==> src/rtl/myalu_seq.sv <==
// Handshaked ALU: add/sub, logic, shifts, set-less-than, iterative multiply.
// Ports: clk, reset (async low); in_valid/in_ready, A, B, opcode in;
//        out_valid pulse, result, carryout, overflow, zero, busy out.
module myalu_seq #(
   parameter int NUMBITS = 16
) (
   input  logic               clk,
   input  logic               reset,
   input  logic               in_valid,
   output logic               in_ready,
   input  logic [NUMBITS-1:0] A,
   input  logic [NUMBITS-1:0] B,
   input  logic [3:0]         opcode,
   output logic               out_valid,
   output logic [NUMBITS-1:0] result,
   output logic               carryout,
   output logic               overflow,
   output logic               zero,
   output logic               busy
);

   localparam int SW = $clog2(NUMBITS);
   localparam int DW = 2 * NUMBITS;
   localparam logic [SW-1:0] CNT_LAST = SW'(NUMBITS - 1);

   localparam logic [3:0] OP_ADDU = 4'b0000;
   localparam logic [3:0] OP_ADDS = 4'b0001;
   localparam logic [3:0] OP_SUBU = 4'b0010;
   localparam logic [3:0] OP_SUBS = 4'b0011;
   localparam logic [3:0] OP_AND  = 4'b0100;
   localparam logic [3:0] OP_OR   = 4'b0101;
   localparam logic [3:0] OP_XOR  = 4'b0110;
   localparam logic [3:0] OP_SHR1 = 4'b0111;
   localparam logic [3:0] OP_SLL  = 4'b1000;
   localparam logic [3:0] OP_SRL  = 4'b1001;
   localparam logic [3:0] OP_SRA  = 4'b1010;
   localparam logic [3:0] OP_MUL  = 4'b1011;
   localparam logic [3:0] OP_SLT  = 4'b1100;
   localparam logic [3:0] OP_SLTU = 4'b1101;

   typedef enum logic {
      IDLE,
      MUL
   } state_t;

   state_t state, state_nx;

   logic accept;
   logic ld_mul;
   logic alu_done;
   logic mul_done;

   logic [NUMBITS:0]   sum;
   logic [NUMBITS:0]   dif;
   logic [SW-1:0]      shamt;
   logic               sa;
   logic               sb;
   logic [NUMBITS-1:0] alu_res;
   logic               alu_c;
   logic               alu_o;

   logic [DW-1:0]      mcand;
   logic [DW-1:0]      acc;
   logic [DW-1:0]      acc_sum;
   logic [NUMBITS-1:0] mplr;
   logic [SW-1:0]      cnt;
   logic               mul_hi;

   assign in_ready = (state == IDLE);
   assign busy     = (state == MUL);
   assign accept   = in_valid && in_ready;

   // ---------------- single-cycle datapath ----------------
   assign sum   = {1'b0, A} + {1'b0, B};
   assign dif   = {1'b0, A} - {1'b0, B};
   assign shamt = B[SW-1:0];
   assign sa    = A[NUMBITS-1];
   assign sb    = B[NUMBITS-1];

   always_comb begin
      alu_res = '0;
      alu_c   = 1'b0;
      alu_o   = 1'b0;
      unique case (opcode)
         OP_ADDU: begin
            alu_res = sum[NUMBITS-1:0];
            alu_c   = sum[NUMBITS];
         end
         OP_ADDS: begin
            alu_res = sum[NUMBITS-1:0];
            alu_c   = sum[NUMBITS];
            alu_o   = (sa == sb) && (sum[NUMBITS-1] != sa);
         end
         OP_SUBU: begin
            alu_res = dif[NUMBITS-1:0];
            alu_c   = dif[NUMBITS];
         end
         OP_SUBS: begin
            alu_res = dif[NUMBITS-1:0];
            alu_c   = dif[NUMBITS];
            alu_o   = (sa != sb) && (dif[NUMBITS-1] != sa);
         end
         OP_AND:  alu_res = A & B;
         OP_OR:   alu_res = A | B;
         OP_XOR:  alu_res = A ^ B;
         OP_SHR1: alu_res = A >> 1;
         OP_SLL:  alu_res = A << shamt;
         OP_SRL:  alu_res = A >> shamt;
         OP_SRA:  alu_res = $signed(A) >>> shamt;
         OP_SLT: begin
            alu_res = {{(NUMBITS-1){1'b0}},
                       ($signed(A) < $signed(B))};
         end
         OP_SLTU: begin
            alu_res = {{(NUMBITS-1){1'b0}}, (A < B)};
         end
         // reserved codes and OP_MUL leave result at 0
         default: alu_res = '0;
      endcase
   end

   // ---------------- multiplier step ----------------
   // Final iteration's sum goes straight to the outputs,
   // so completion does not cost an extra cycle.
   assign acc_sum = acc + (mplr[0] ? mcand : '0);
   assign mul_hi  = |acc_sum[DW-1:NUMBITS];

   // ---------------- FSM ----------------
   always_ff @(posedge clk or negedge reset) begin
      if (!reset) state <= IDLE;
      else        state <= state_nx;
   end

   always_comb begin
      state_nx = state;
      ld_mul   = 1'b0;
      alu_done = 1'b0;
      mul_done = 1'b0;
      unique case (state)
         IDLE: begin
            if (accept) begin
               if (opcode == OP_MUL) begin
                  ld_mul   = 1'b1;
                  state_nx = MUL;
               end else begin
                  alu_done = 1'b1;
               end
            end
         end
         MUL: begin
            if (cnt == CNT_LAST) begin
               mul_done = 1'b1;
               state_nx = IDLE;
            end
         end
         default: state_nx = IDLE;
      endcase
   end

   // ---------------- multiplier registers ----------------
   always_ff @(posedge clk or negedge reset) begin
      if (!reset) begin
         mcand <= '0;
         acc   <= '0;
         mplr  <= '0;
         cnt   <= '0;
      end else if (ld_mul) begin
         mcand <= {{NUMBITS{1'b0}}, A};
         acc   <= '0;
         mplr  <= B;
         cnt   <= '0;
      end else if (state == MUL) begin
         acc   <= acc_sum;
         mcand <= mcand << 1;
         mplr  <= mplr >> 1;
         cnt   <= cnt + SW'(1);
      end
   end

   // ---------------- output registers ----------------
   always_ff @(posedge clk or negedge reset) begin
      if (!reset) begin
         result    <= '0;
         carryout  <= 1'b0;
         overflow  <= 1'b0;
         zero      <= 1'b0;
         out_valid <= 1'b0;
      end else begin
         out_valid <= 1'b0;
         if (alu_done) begin
            result    <= alu_res;
            carryout  <= alu_c;
            overflow  <= alu_o;
            zero      <= (alu_res == '0);
            out_valid <= 1'b1;
         end else if (mul_done) begin
            result    <= acc_sum[NUMBITS-1:0];
            carryout  <= mul_hi;
            overflow  <= mul_hi;
            zero      <= (acc_sum[NUMBITS-1:0] == '0);
            out_valid <= 1'b1;
         end
      end
   end

endmodule

==> config.mk <==
export PLATFORM = ihp-sg13g2
export DESIGN_NAME = myalu_seq
export DESIGN_NICKNAME = d
export VERILOG_FILES = /design/src/rtl/myalu_seq.sv
export SDC_FILE = /design/constraint.sdc
export NUM_CORES = 1
export LEC_CHECK = 0
export BUFFER_PORTS_ARGS = -buffer_cell sg13g2_buf_2
export CAP_MARGIN = 20
export CORE_MARGIN = 20
export CORE_UTILIZATION = 65
export DETAILED_ROUTE_END_ITERATION = 10
export PLACE_DENSITY = 0.91
export SYNTH_ARGS = -nofsm -noshare
export SYNTH_HDL_FRONTEND = slang
export SYNTH_SLANG_ARGS = --single-unit
==> constraint.sdc <==
create_clock -name clk -period 2.7 [get_ports clk]
set_input_delay 0.405 -clock clk [delete_from_list [all_inputs] [get_ports clk]]
set_output_delay 0.405 -clock clk [all_outputs]
set_load 0.005 [all_outputs]
==> summary.md, run 1 <==
| Metric | Value |
|---|---|
| Place WS | `-23.6 ps` |
| Ys flop type | `dfrbpq_1` |
| Placed cell areas | `21700 sq um` |
| DR DRC count | `0` |
| Fin nets | `1927` |
| Req. time, crit path | `2880 ps` |
| Yosys reg bits | `105` |
| Avg Cell Area, Syn | `12.0 sq um` |
| Crit end category | `flip-flop` |
| Antenna viol nets, final | `0` |
| Largest net degree at the start of global routing | `17` |
| DP HPWL | `42.0 mm` |
| Die X | `223 um` |
| Total number of vias | `14000` |
| Routed WL | `53.9 mm` |
| Yosys warning count | `1` |
| Wl on Metal2 | `24.7 mm` |
| Routed Metal3 length | `22.1 mm` |
| Max-cap check violation count | `0` |
| Core area | `32500 sq um` |
| Total GRT Usage | `14.1%` |
| Crit-path slowest cell | `dfrbpq_2` |
| Starting DRT DRC Count | `1379` |
| Final RePlAce weighted congestion | `0.653` |
| Status | `finished, violations left` |
| CP max FO | `8` |
| Cell mode on critical path | `a221oi_1` |
| Leakage | `753 nW` |
| Post-Syn Area | `21800 sq um` |
| Crit path DAT | `2700 ps` |
| Synth unique cells | `36` |
| Crit-path cells | `buf_8 > inv_2 > nor4_1 > a221oi_1 > nor4_2 > a221oi_1 > buf_1 > o21ai_1 > a21o_1 > nand4_1 > nor3_2 > nor2b_1 > and4_1 > a21oi_2 > or2_1` |
| Post-Synthesis Cells | `1818` |
| CTS tree | `done` |
| Clock sinks | `105` |
| Max-fanout violation count | `1` |
| CP bufs+invs | `3` |
| Area share of the largest cell type after synthesis | `23.6%` |
| First-pass GRT wire length | `83.4 mm` |
| Total global routing overflow | `0` |
| I/O pin total | `61` |
| Peak supply drop | `7.79 mV` |
| Top area cells in the synthesized netlist | `dfrbpq_1 24%, nand2_1 9.1%, o21ai_1 8.5%, buf_1 4.7%, nor2_1 4.7%` |
| Startpoint class of the critical path | `flip-flop` |
| Setup violators final | `0` |
| Post-synthesis sequential area ratio | `23.6%` |
| Routed len/inst | `28.5 um` |
| Headroom to the max-slew limit | `82.0%` |
| Die area | `49800 sq um` |
| Initial Utilization | `67.1%` |
| First-pass iteration count of the detailed router | `5` |
| Final hold vios | `0` |
| Worst path max stage delay | `230 ps` |
| CTS Buf Count | `17` |
| Htree depth | `4` |
| Fmax | `0.396 GHz` |
| Period minus WS final | `2520 ps` |
| Metal4 wire len | `6.95 mm` |
| Crit share post-route | `93.5%` |
| Final Max Tran Viols | `0` |
| RSZ-0062 raised after global routing | `false` |
| Design area | `22600 sq um` |
| Well Taps | `0` |
| Fin cells | `1893` |
| Hold-fix buffers, CTS | `0` |
| Cell with the most instances after synthesis | `nand2_1` |
| FILL cells | `1564` |
| Cell family with most CP delay | `simple AND/OR/NAND/NOR gates` |
| # rows | `47` |
| Worst min path class | `reg -> reg` |
| Power Dens Cells | `326 nW/um^2` |
| Setup TNS | `0 ps` |
| Fraction of layout cells with a size suffix above 1 | `6.50%` |
| Clock Latency Late Sink | `300 ps` |
| Synthesized Nets | `1857` |
| Power, Total | `0.00735 W` |
| # diodes | `0` |
| PortBufs | `60` |
| Worst slew pin tran | `450 ps` |
| Post-synth top cells | `272 x nand2_1, 203 x o21ai_1, 142 x buf_1` |
| Final Skew | `7.01 ps` |
| Die Y-Extent | `223 um` |
| Placed Instances | `1857` |
| Vias in the first global route | `12700` |
| Longest Clk Path Bufs | `2` |
| Via density | `7.37` |
| Initial antenna violation count | `0` |
| Min setup slack post-route | `176 ps` |
| Failing checks | `fanout limit` |
| Worst-path clk slew | `30 ps` |
| Clock root cell | `buf_8` |
| Layout area overhead | `3.59%` |
| Yosys top cell by area | `dfrbpq_1` |
| Worst Setup Path Type | `reg -> reg` |
what timing repair did:
action | 4_1_cts | 5_1_grt
gates resized for setup | 2 | 12
setup buffers | 1 | 11
pin swaps | 1 | 8
endpoints found under the setup margin | 2 | 2
hold endpoints to repair | 0 | 0
path summary, 6_finish.rpt:
kind                       startpoint  endpoint  slack, ps  depth (start not counted)
max                           mplr[0]  carryout        180                         15
min                           mplr[4]   mplr[4]        290                          2
max reg2reg                   mplr[0]  carryout        180                         15
min reg2reg                   mplr[4]   mplr[4]        290                          2
max in group asynchronous       reset   acc[31]       1580                          4
min in group asynchronous       reset   mplr[6]        360                          1
cell families after synthesis:
| family | synth area share (%) |
|---|---|
| and+or+nand+nor | 30.7 |
| AOI/OAI and AO/OA | 22.0 |
| buffers and inverters | 12.7 |
| DFF | 23.6 |
| xor gates and xnor gates | 5.73 |
| muxes | 5.29 |
worst reg2reg max path: stages (launching register included):
cell	delay, ps
dfrbpq_2	230
buf_8	100
inv_2	80
nor4_1	180
a221oi_1	120
nor4_2	170
a221oi_1	150
buf_1	110
o21ai_1	230
a21o_1	140
nand4_1	140
nor3_2	140
nor2b_1	190
and4_1	200
a21oi_2	100
or2_1	130
layout make-up:
type	count	area (sq um)	share of cell area [%]
Clock buffer	17	749	3.32
Clock inverter	7	38.1	0.169
Inverter	74	410	1.82
Multi-Input combinational cell	1394	13900	61.6
Sequential cell	105	5150	22.8
Timing Repair Buffer	296	2320	10.3
per-stage QoR:
stage                     utilization, %  hold slack, ps
after floorplan                        -             267
after global placement              66.7             276
after detailed placement            66.7             282
after CTS                           69.1             291
after global routing                69.5             305
final                               69.5             290
power by group:
group	switching, W	internal (W)
combinational	0.00163	0.00101
clock	0.000467	0.000895
sequential	0.000438	0.00291
total	0.00254	0.00481
cell usage in the layout, fill, tap and decap left out:
cell type | synthesis | routed
dfrbpq_2 | 0 | 5
buf_4 | 40 | 1
nor2_1 | 141 | 141
a21o_1 | 26 | 26
and2_1 | 47 | 47
xor2_1 | 24 | 24
mux2_1 | 53 | 53
nor4_1 | 16 | 15
or4_1 | 3 | 3
or2_1 | 22 | 22
nor4_2 | 5 | 6
nor3_2 | 2 | 2
buf_16 | 1 | 16
a22oi_1 | 78 | 78
buf_1 | 142 | 214
a21oi_1 | 108 | 107
nand2b_1 | 37 | 37
nand3b_1 | 7 | 7
and4_1 | 8 | 7
mux4_1 | 5 | 5
nand4_1 | 31 | 31
a221oi_1 | 51 | 51
buf_2 | 53 | 80
nor2b_1 | 31 | 31
o21ai_1 | 203 | 203
nand2_2 | 1 | 1
buf_8 | 9 | 2
xnor2_1 | 62 | 62
nand3_1 | 71 | 71
nand2_1 | 272 | 272
and4_2 | 0 | 1
and3_1 | 21 | 21
dfrbpq_1 | 105 | 100
or3_1 | 10 | 10
inv_1 | 70 | 77
inv_2 | 4 | 4
nor3_1 | 55 | 55
a21oi_2 | 4 | 5
state kept, by name (all words and copies together) (netlist names):
register   count
result        16
mplr          16
overflow       1
carryout       1
mcand         32
out_valid      1
busy           1
zero           1
acc           32
cnt            4
layer usage:
| metal | up-vias | share of wire (%) | global-route usage [%] |
|---|---|---|---|
| Metal1 | 6447 | - | - |
| Metal2 | 6306 | 46 | 36.1 |
| Metal3 | 1169 | 41 | 20.7 |
| Metal4 | 37 | 13 | 1.62 |
| Metal5 | - | 0.38 | 0 |
(Power assumes the default switching activity.)
==> run 2: changes to the inputs <==
--- a/config.mk
+++ b/config.mk
@@ -8,9 +8,10 @@
 export BUFFER_PORTS_ARGS = -buffer_cell sg13g2_buf_2
 export CAP_MARGIN = 20
 export CORE_MARGIN = 20
-export CORE_UTILIZATION = 65
+export CORE_UTILIZATION = 50
+export CTS_BUF_LIST = sg13g2_buf_8
 export DETAILED_ROUTE_END_ITERATION = 10
-export PLACE_DENSITY = 0.91
+export PLACE_DENSITY = 0.74
 export SYNTH_ARGS = -nofsm -noshare
 export SYNTH_HDL_FRONTEND = slang
 export SYNTH_SLANG_ARGS = --single-unit
==> run 2 against run 1 <==
Net effect: the flow still finishes with violations (fanout limit); combinational power down 2%; utilization decreased by 17 points; clock power down 37%; clock skew up 1.1 ps; non-clock buffer count rose by 10; global-route usage down 2.9 points; sequential cell count unchanged; power shrank 7.7%; critical endpoint is now zero.
==> summary.md, run 2 (synthesis gave the netlist of run 1 again) <==
| Metric | Value |
|---|---|
| Status | `finished, violations left (unchanged)` |
| Failing checks | `fanout limit (unchanged)` |
| Max-cap check violation count | `0 (unchanged)` |
| Place WS | `25.4 ps (was -23.6 ps)` |
| Worst Setup Path Type | `reg -> reg (unchanged)` |
| # diodes | `0 (unchanged)` |
| Part of the power in registers | `49.1% (was 45.5%)` |
| I/O pin total | `61 (unchanged)` |
| Peak supply drop | `15.0 mV (was 7.79 mV)` |
| Final Max Tran Viols | `0 (unchanged)` |
| Die X | `249 um (was 223 um)` |
| Clock Latency Late Sink | `240 ps (was 300 ps)` |
| Int Pwr | `0.00440 W (was 0.00481 W)` |
| PortBufs | `60 (unchanged)` |
| CTS tree | `done (unchanged)` |
| First-pass GRT wire length | `82.9 mm (was 83.4 mm)` |
| Clock root cell | `buf_8 (unchanged)` |
| Comb pwr share | `38.3% (was 35.9%)` |
| Biggest regs | `acc (32), mcand (32) (unchanged)` |
| Worst path max stage delay | `270 ps (was 230 ps)` |
| Starting DRT DRC Count | `1142 (was 1379)` |
| Final hold vios | `0 (unchanged)` |
| Die area | `61900 sq um (was 49800 sq um)` |
| Cell family with most CP delay | `simple AND/OR/NAND/NOR gates (unchanged)` |
| Clock sinks | `105 (unchanged)` |
| Max-fanout violation count | `1 (unchanged)` |
| Longest Clk Path Bufs | `2 (unchanged)` |
| FILL cells | `2555 (was 1564)` |
| Crit-path cells | `inv_2 > buf_1 > buf_1 > nor2_1 > and3_1 > a21o_1 > a21oi_1 > a22oi_1 > nor3_1 > a21oi_1 > nor3_1 > xnor2_1 > nor4_1 > a21oi_1 > o21ai_1 (was buf_8 > inv_2 > nor4_1 > a221oi_1 > nor4_2 > a221oi_1 > buf_1 > o21ai_1 > a21o_1 > nand4_1 > nor3_2 > nor2b_1 > and4_1 > a21oi_2 > or2_1)` |
| Routed len/inst | `27.9 um (was 28.5 um)` |
| Initial antenna violation count | `0 (unchanged)` |
| Crit path DAT | `2660 ps (was 2700 ps)` |
| CTS Buf Count | `17 (unchanged)` |
| Sw Ratio | `35.2% (was 34.5%)` |
| Routed Metal3 length | `22.1 mm (about the same)` |
| Most frequent cells in the layout | `272 x nand2_1, 223 x buf_1, 203 x o21ai_1 (was 272 x nand2_1, 214 x buf_1, 203 x o21ai_1)` |
| Via density | `7.03 (was 7.37)` |
| Final RePlAce weighted congestion | `0.592 (was 0.653)` |
| Total number of vias | `13400 (was 14000)` |
| Req. time, crit path | `2810 ps (was 2880 ps)` |
| Switching Power | `0.00239 W (was 0.00254 W)` |
| Vias in the first global route | `12600 (was 12700)` |
| Metal4 wire len | `4.74 mm (was 6.95 mm)` |
| Core area | `42500 sq um (was 32500 sq um)` |
| Hold-fix buffers, CTS | `0 (unchanged)` |
| Headroom to the max-slew limit | `80.0% (was 82.0%)` |
| Most common cell after layout, fill and taps aside | `nand2_1 (unchanged)` |
| Fmax | `0.392 GHz (was 0.396 GHz)` |
| Period minus WS final | `2550 ps (was 2520 ps)` |
| Total GRT Usage | `11.2% (was 14.1%)` |
| Crit end category | `flip-flop (unchanged)` |
| Wl on Metal2 | `26.2 mm (was 24.7 mm)` |
| Worst min path class | `reg -> reg (unchanged)` |
| Final Skew | `8.14 ps (was 7.01 ps)` |
| Hold_ws | `289 ps (was 290 ps)` |
| Setup violators final | `0 (unchanged)` |
| Antenna viol nets, final | `0 (unchanged)` |
| Cell mode on critical path | `a21oi_1 (was a221oi_1)` |
| Htree depth | `4 (unchanged)` |
| Layout area overhead | `2.54% (was 3.59%)` |
| Leakage | `1340 nW (was 753 nW)` |
| Worst slew pin tran | `501 ps (was 450 ps)` |
| CP max FO | `7 (was 8)` |
| Initial Utilization | `51.3% (was 67.1%)` |
| Crit share post-route | `94.4% (was 93.5%)` |
| CP bufs+invs | `3 (unchanged)` |
| Startpoint class of the critical path | `flip-flop (unchanged)` |
| Crit-path slowest cell | `nor3_1 (was dfrbpq_2)` |
| # rows | `54 (was 47)` |
| Worst-path clk slew | `40 ps (was 30 ps)` |
| Min setup slack post-route | `151 ps (was 176 ps)` |
| First-pass iteration count of the detailed router | `5 (unchanged)` |
| Total global routing overflow | `0 (unchanged)` |
| Power Dens Cells | `304 nW/um^2 (was 326 nW/um^2)` |
| Fin nets | `1937 (was 1927)` |
| Largest net degree at the start of global routing | `17 (unchanged)` |
| Well Taps | `0 (unchanged)` |
| Routed WL | `53.1 mm (was 53.9 mm)` |
| Die Y-Extent | `249 um (was 223 um)` |
| DP HPWL | `43.7 mm (was 42.0 mm)` |
| Clock share of power | `12.7% (was 18.5%)` |
| Fraction of layout cells with a size suffix above 1 | `6.36% (was 6.50%)` |
| DR DRC count | `0 (unchanged)` |
## run 2: cell types whose count changed in the layout (fill, tap and decap cells not counted), moves of 4 or more
cell,previous run,this run
buf_2,80,75
buf_16,16,0
dfrbpq_1,100,104
buf_8,2,20
dfrbpq_2,5,1
buf_4,1,5
buf_1,214,223
## run 2: power by group through the flow
stage          registers [W]  logic [W]  clock network (W)
2_1_floorplan        0.00303    0.00219                  0
3_3_place_gp         0.00333    0.00246                  0
3_5_place_dp         0.00334    0.00253                  0
4_1_cts              0.00332    0.00254           0.000867
5_1_grt              0.00339    0.00287           0.000922
6_report             0.00333    0.00260           0.000860
## run 2: layer usage
layer,track usage [%],share of wire (%),vias up
Metal1,-,-,6470
Metal2,28.6,49,6177
Metal5,0,0.11,-
Metal4,1.18,8.9,18
Metal3,16.5,42,719
## run 2: worst min-delay path: cells and delay by family, from the launching register on
kind	cells	cell delay, ps
DFF	1	180
and+or+nand+nor	2	80
## run 2: area by class of cell
type	count	area (sq um)	share of cell area [%]
multi-input cells	1394	13900	62.2
flip-flops and latches	105	5150	23.0
repair buffers	306	2440	10.9
inverters	74	410	1.84
clock buffers	17	401	1.79
clock inverters	7	38.1	0.171
## run 2: final timing paths
path / from / endpoint / slack, ps / depth (start not counted)
worst min-delay path: mplr[5] / mplr[5] / 290 / 2
worst max register to register: mplr[0] / zero / 150 / 15
worst max-delay path: mplr[0] / zero / 150 / 15
worst min register to register: mplr[5] / mplr[5] / 290 / 2
min in group asynchronous: reset / mplr[7] / 360 / 1
max in group asynchronous: reset / acc[17] / 1530 / 4
## run 2: timing repair
| item | 4_1_cts | 5_1_grt |
|---|---|---|
| setup buffers | 0 | 3 |
| resized for setup | 0 | 11 |
| setup endpoints to repair | 0 | 2 |
## run 2: per-stage QoR
step	TNS [ps]	cell area, sq um	cells	utilization, %	total power, W
after detailed placement	0	21800	1876	51.4	0.00587
after global placement	0	21800	1876	51.4	0.00578
after floorplan	0	21800	1818	-	0.00522
final	0	22300	1903	52.6	0.00679
after CTS	0	22300	1900	52.4	0.00673
after global routing	-4.37	22300	1903	52.6	0.00718
==> run 3: changes to the inputs <==
--- a/config.mk
+++ b/config.mk
@@ -12,6 +12,7 @@
 export CTS_BUF_LIST = sg13g2_buf_8
 export DETAILED_ROUTE_END_ITERATION = 10
 export PLACE_DENSITY = 0.74
+export RECOVER_POWER = 50
 export SYNTH_ARGS = -nofsm -noshare
 export SYNTH_HDL_FRONTEND = slang
 export SYNTH_SLANG_ARGS = --single-unit
==> run 3 against run 2 <==
Net effect: the flow still finishes with violations (fanout limit); hold slack barely moved; routed wire length about the same; maximum frequency fell by 0.15%; sequential share of layout area about the same; clock skew about the same; via count unchanged; worst setup slack got worse by 3.9 ps; critical path type unchanged; critical endpoint unchanged; largest power group unchanged; highest routed layer unchanged.
==> summary.md, run 3 (synthesis gave the netlist of run 1 again) <==
| Metric | Value |
|---|---|
| Status | `finished, violations left (unchanged)` |
| Failing checks | `fanout limit (unchanged)` |
| First-pass GRT wire length | `82.9 mm (unchanged)` |
| Power, Total | `0.00675 W (was 0.00679 W)` |
| Min setup slack post-route | `148 ps (was 151 ps)` |
| DP HPWL | `43.7 mm (unchanged)` |
| Worst min path class | `reg -> reg (unchanged)` |
| Fmax | `0.392 GHz (about the same)` |
| PortBufs | `60 (unchanged)` |
| Req. time, crit path | `2810 ps (about the same)` |
| Clock sinks | `105 (unchanged)` |
| Worst Setup Path Type | `reg -> reg (unchanged)` |
| Crit share post-route | `94.5% (was 94.4%)` |
| Fin nets | `1937 (unchanged)` |
| Hold_ws | `290 ps (was 289 ps)` |
| CTS Buf Count | `17 (unchanged)` |
| Routed Metal3 length | `22.2 mm (was 22.1 mm)` |
| Peak supply drop | `15.0 mV (about the same)` |
| Total GRT Usage | `11.2% (unchanged)` |
| Max-cap check violation count | `0 (unchanged)` |
| Final Skew | `8.21 ps (was 8.14 ps)` |
| Starting DRT DRC Count | `1156 (was 1142)` |
| Routed WL | `53.2 mm (was 53.1 mm)` |
| Crit end category | `flip-flop (unchanged)` |
| Startpoint class of the critical path | `flip-flop (unchanged)` |
| Final hold vios | `0 (unchanged)` |
| Final RePlAce weighted congestion | `0.592 (unchanged)` |
| Total number of vias | `13400 (unchanged)` |
| Longest Clk Path Bufs | `2 (unchanged)` |
| Place WS | `25.4 ps (unchanged)` |
| Register area | `5150 sq um (unchanged)` |
| Fin cells | `1903 (unchanged)` |
| FILL cells | `2569 (was 2555)` |
| Core area | `42500 sq um (unchanged)` |
| Worst slew pin tran | `495 ps (was 501 ps)` |
| First-pass iteration count of the detailed router | `5 (unchanged)` |
| DR DRC count | `0 (unchanged)` |
| CP max FO | `7 (unchanged)` |
| Period minus WS final | `2550 ps (about the same)` |
| Headroom to the max-slew limit | `80.2% (was 80.0%)` |
| Max-fanout violation count | `1 (unchanged)` |
| Crit-path slowest cell | `nor3_1 (unchanged)` |
| Clock root cell | `buf_8 (unchanged)` |
| Routed len/inst | `27.9 um (about the same)` |
| CTS tree | `done (unchanged)` |
| Total global routing overflow | `0 (unchanged)` |
| Vias in the first global route | `12600 (unchanged)` |
| Most frequent cells in the layout | `272 x nand2_1, 244 x buf_1, 203 x o21ai_1 (was 272 x nand2_1, 223 x buf_1, 203 x o21ai_1)` |
| Die area | `61900 sq um (unchanged)` |
| Die X | `249 um (unchanged)` |
| Worst-path clk slew | `30 ps (was 40 ps)` |
| Fraction of layout cells with a size suffix above 1 | `5.25% (was 6.36%)` |
| Metal4 wire len | `4.88 mm (was 4.74 mm)` |
| Clock Latency Late Sink | `240 ps (about the same)` |
| Initial antenna violation count | `0 (unchanged)` |
| Setup TNS | `0 ps (unchanged)` |
| Crit-path cells | `inv_2 > buf_1 > buf_1 > nor2_1 > and3_1 > a21o_1 > a21oi_1 > a22oi_1 > nor3_1 > a21oi_1 > nor3_1 > xnor2_1 > nor4_1 > a21oi_1 > o21ai_1 (unchanged)` |
| Via density | `7.03 (unchanged)` |
| Worst path max stage delay | `270 ps (about the same)` |
| Well Taps | `0 (unchanged)` |
| Setup violators final | `0 (unchanged)` |
| Placed Instances | `1876 (unchanged)` |
| I/O pin total | `61 (unchanged)` |
| Largest net degree at the start of global routing | `17 (unchanged)` |
| Crit path DAT | `2660 ps (about the same)` |
| Leakage | `1340 nW (about the same)` |
| Final Max Tran Viols | `0 (unchanged)` |
| Initial Utilization | `51.3% (unchanged)` |
| Power Dens Cells | `303 nW/um^2 (was 304 nW/um^2)` |
| Cell mode on critical path | `a21oi_1 (unchanged)` |
| Layout area overhead | `2.36% (was 2.54%)` |
| Multi-input gate area | `13900 sq um (unchanged)` |
| Die Y-Extent | `249 um (unchanged)` |
| # diodes | `0 (unchanged)` |
| Most common cell after layout, fill and taps aside | `nand2_1 (unchanged)` |
| Biggest regs | `acc (32), mcand (32) (unchanged)` |
| Antenna viol nets, final | `0 (unchanged)` |
| Wl on Metal2 | `26.0 mm (was 26.2 mm)` |
| # rows | `54 (unchanged)` |
| Htree depth | `4 (unchanged)` |
[run 3: cell count changes in the layout (fill, tap and decap cells not counted)]
cell | previous run | this run
buf_2 | 75 | 54
buf_1 | 223 | 244
[run 3: area by class of cell]
| class | count | share of cell area [%] |
|---|---|---|
| clock inverters | 7 | 0.171 |
| clock buffers | 17 | 1.80 |
| multi-input cells | 1394 | 62.4 |
| inverters | 74 | 1.84 |
| repair buffers | 306 | 10.8 |
| flip-flops and latches | 105 | 23.1 |
[run 3: critical path, delay by kind of cell (launching register included)]
| family | cells | cell delay (ps) |
|---|---|---|
| flops | 1 | 230 |
| buf+inv | 3 | 540 |
| compound gates | 6 | 660 |
| xor+xnor | 1 | 190 |
| simple gates | 5 | 800 |
[run 3: through the flow]
stage               utilization [%]  area (sq um)
floorplan                         -         21800
finish                         52.5         22300
global placement               51.4         21800
detailed placement             51.4         21800
global route                   52.5         22300
CTS                            52.4         22300
[run 3: path summary, 6_finish.rpt]
check                      depth (start not counted)  endpoint      from  slack (ps)
min                                                2  mplr[13]  mplr[13]         290
min in group asynchronous                          1   mplr[7]     reset         400
min reg2reg                                        2  mplr[13]  mplr[13]         290
max                                               15      zero   mplr[0]         150
max reg2reg                                       15      zero   mplr[0]         150
max in group asynchronous                          4   acc[17]     reset        1480
[run 3: timing repair]
| action | 4_1_cts | 5_1_grt |
|---|---|---|
| endpoints found under the setup margin | 0 | 2 |
| gates resized for setup | 0 | 11 |
| setup buffers | 0 | 3 |
| hold buffers | 0 | 0 |
[run 3: metal layers]
layer / track usage [%] / part of all wire [%] / vias to the layer above
Metal1: - / - / 6474
Metal2: 28.6 / 49 / 6174
Metal3: 16.5 / 42 / 719
Metal4: 1.18 / 9.2 / 17
Metal5: 0 / 0.13 / -
[run 3: where the power goes]
group / total [W] / internal (W) / switching [W]
combinational: 0.00256 / 0.00100 / 0.00156
clock: 0.000858 / 0.000467 / 0.000390
sequential: 0.00333 / 0.00290 / 0.000427
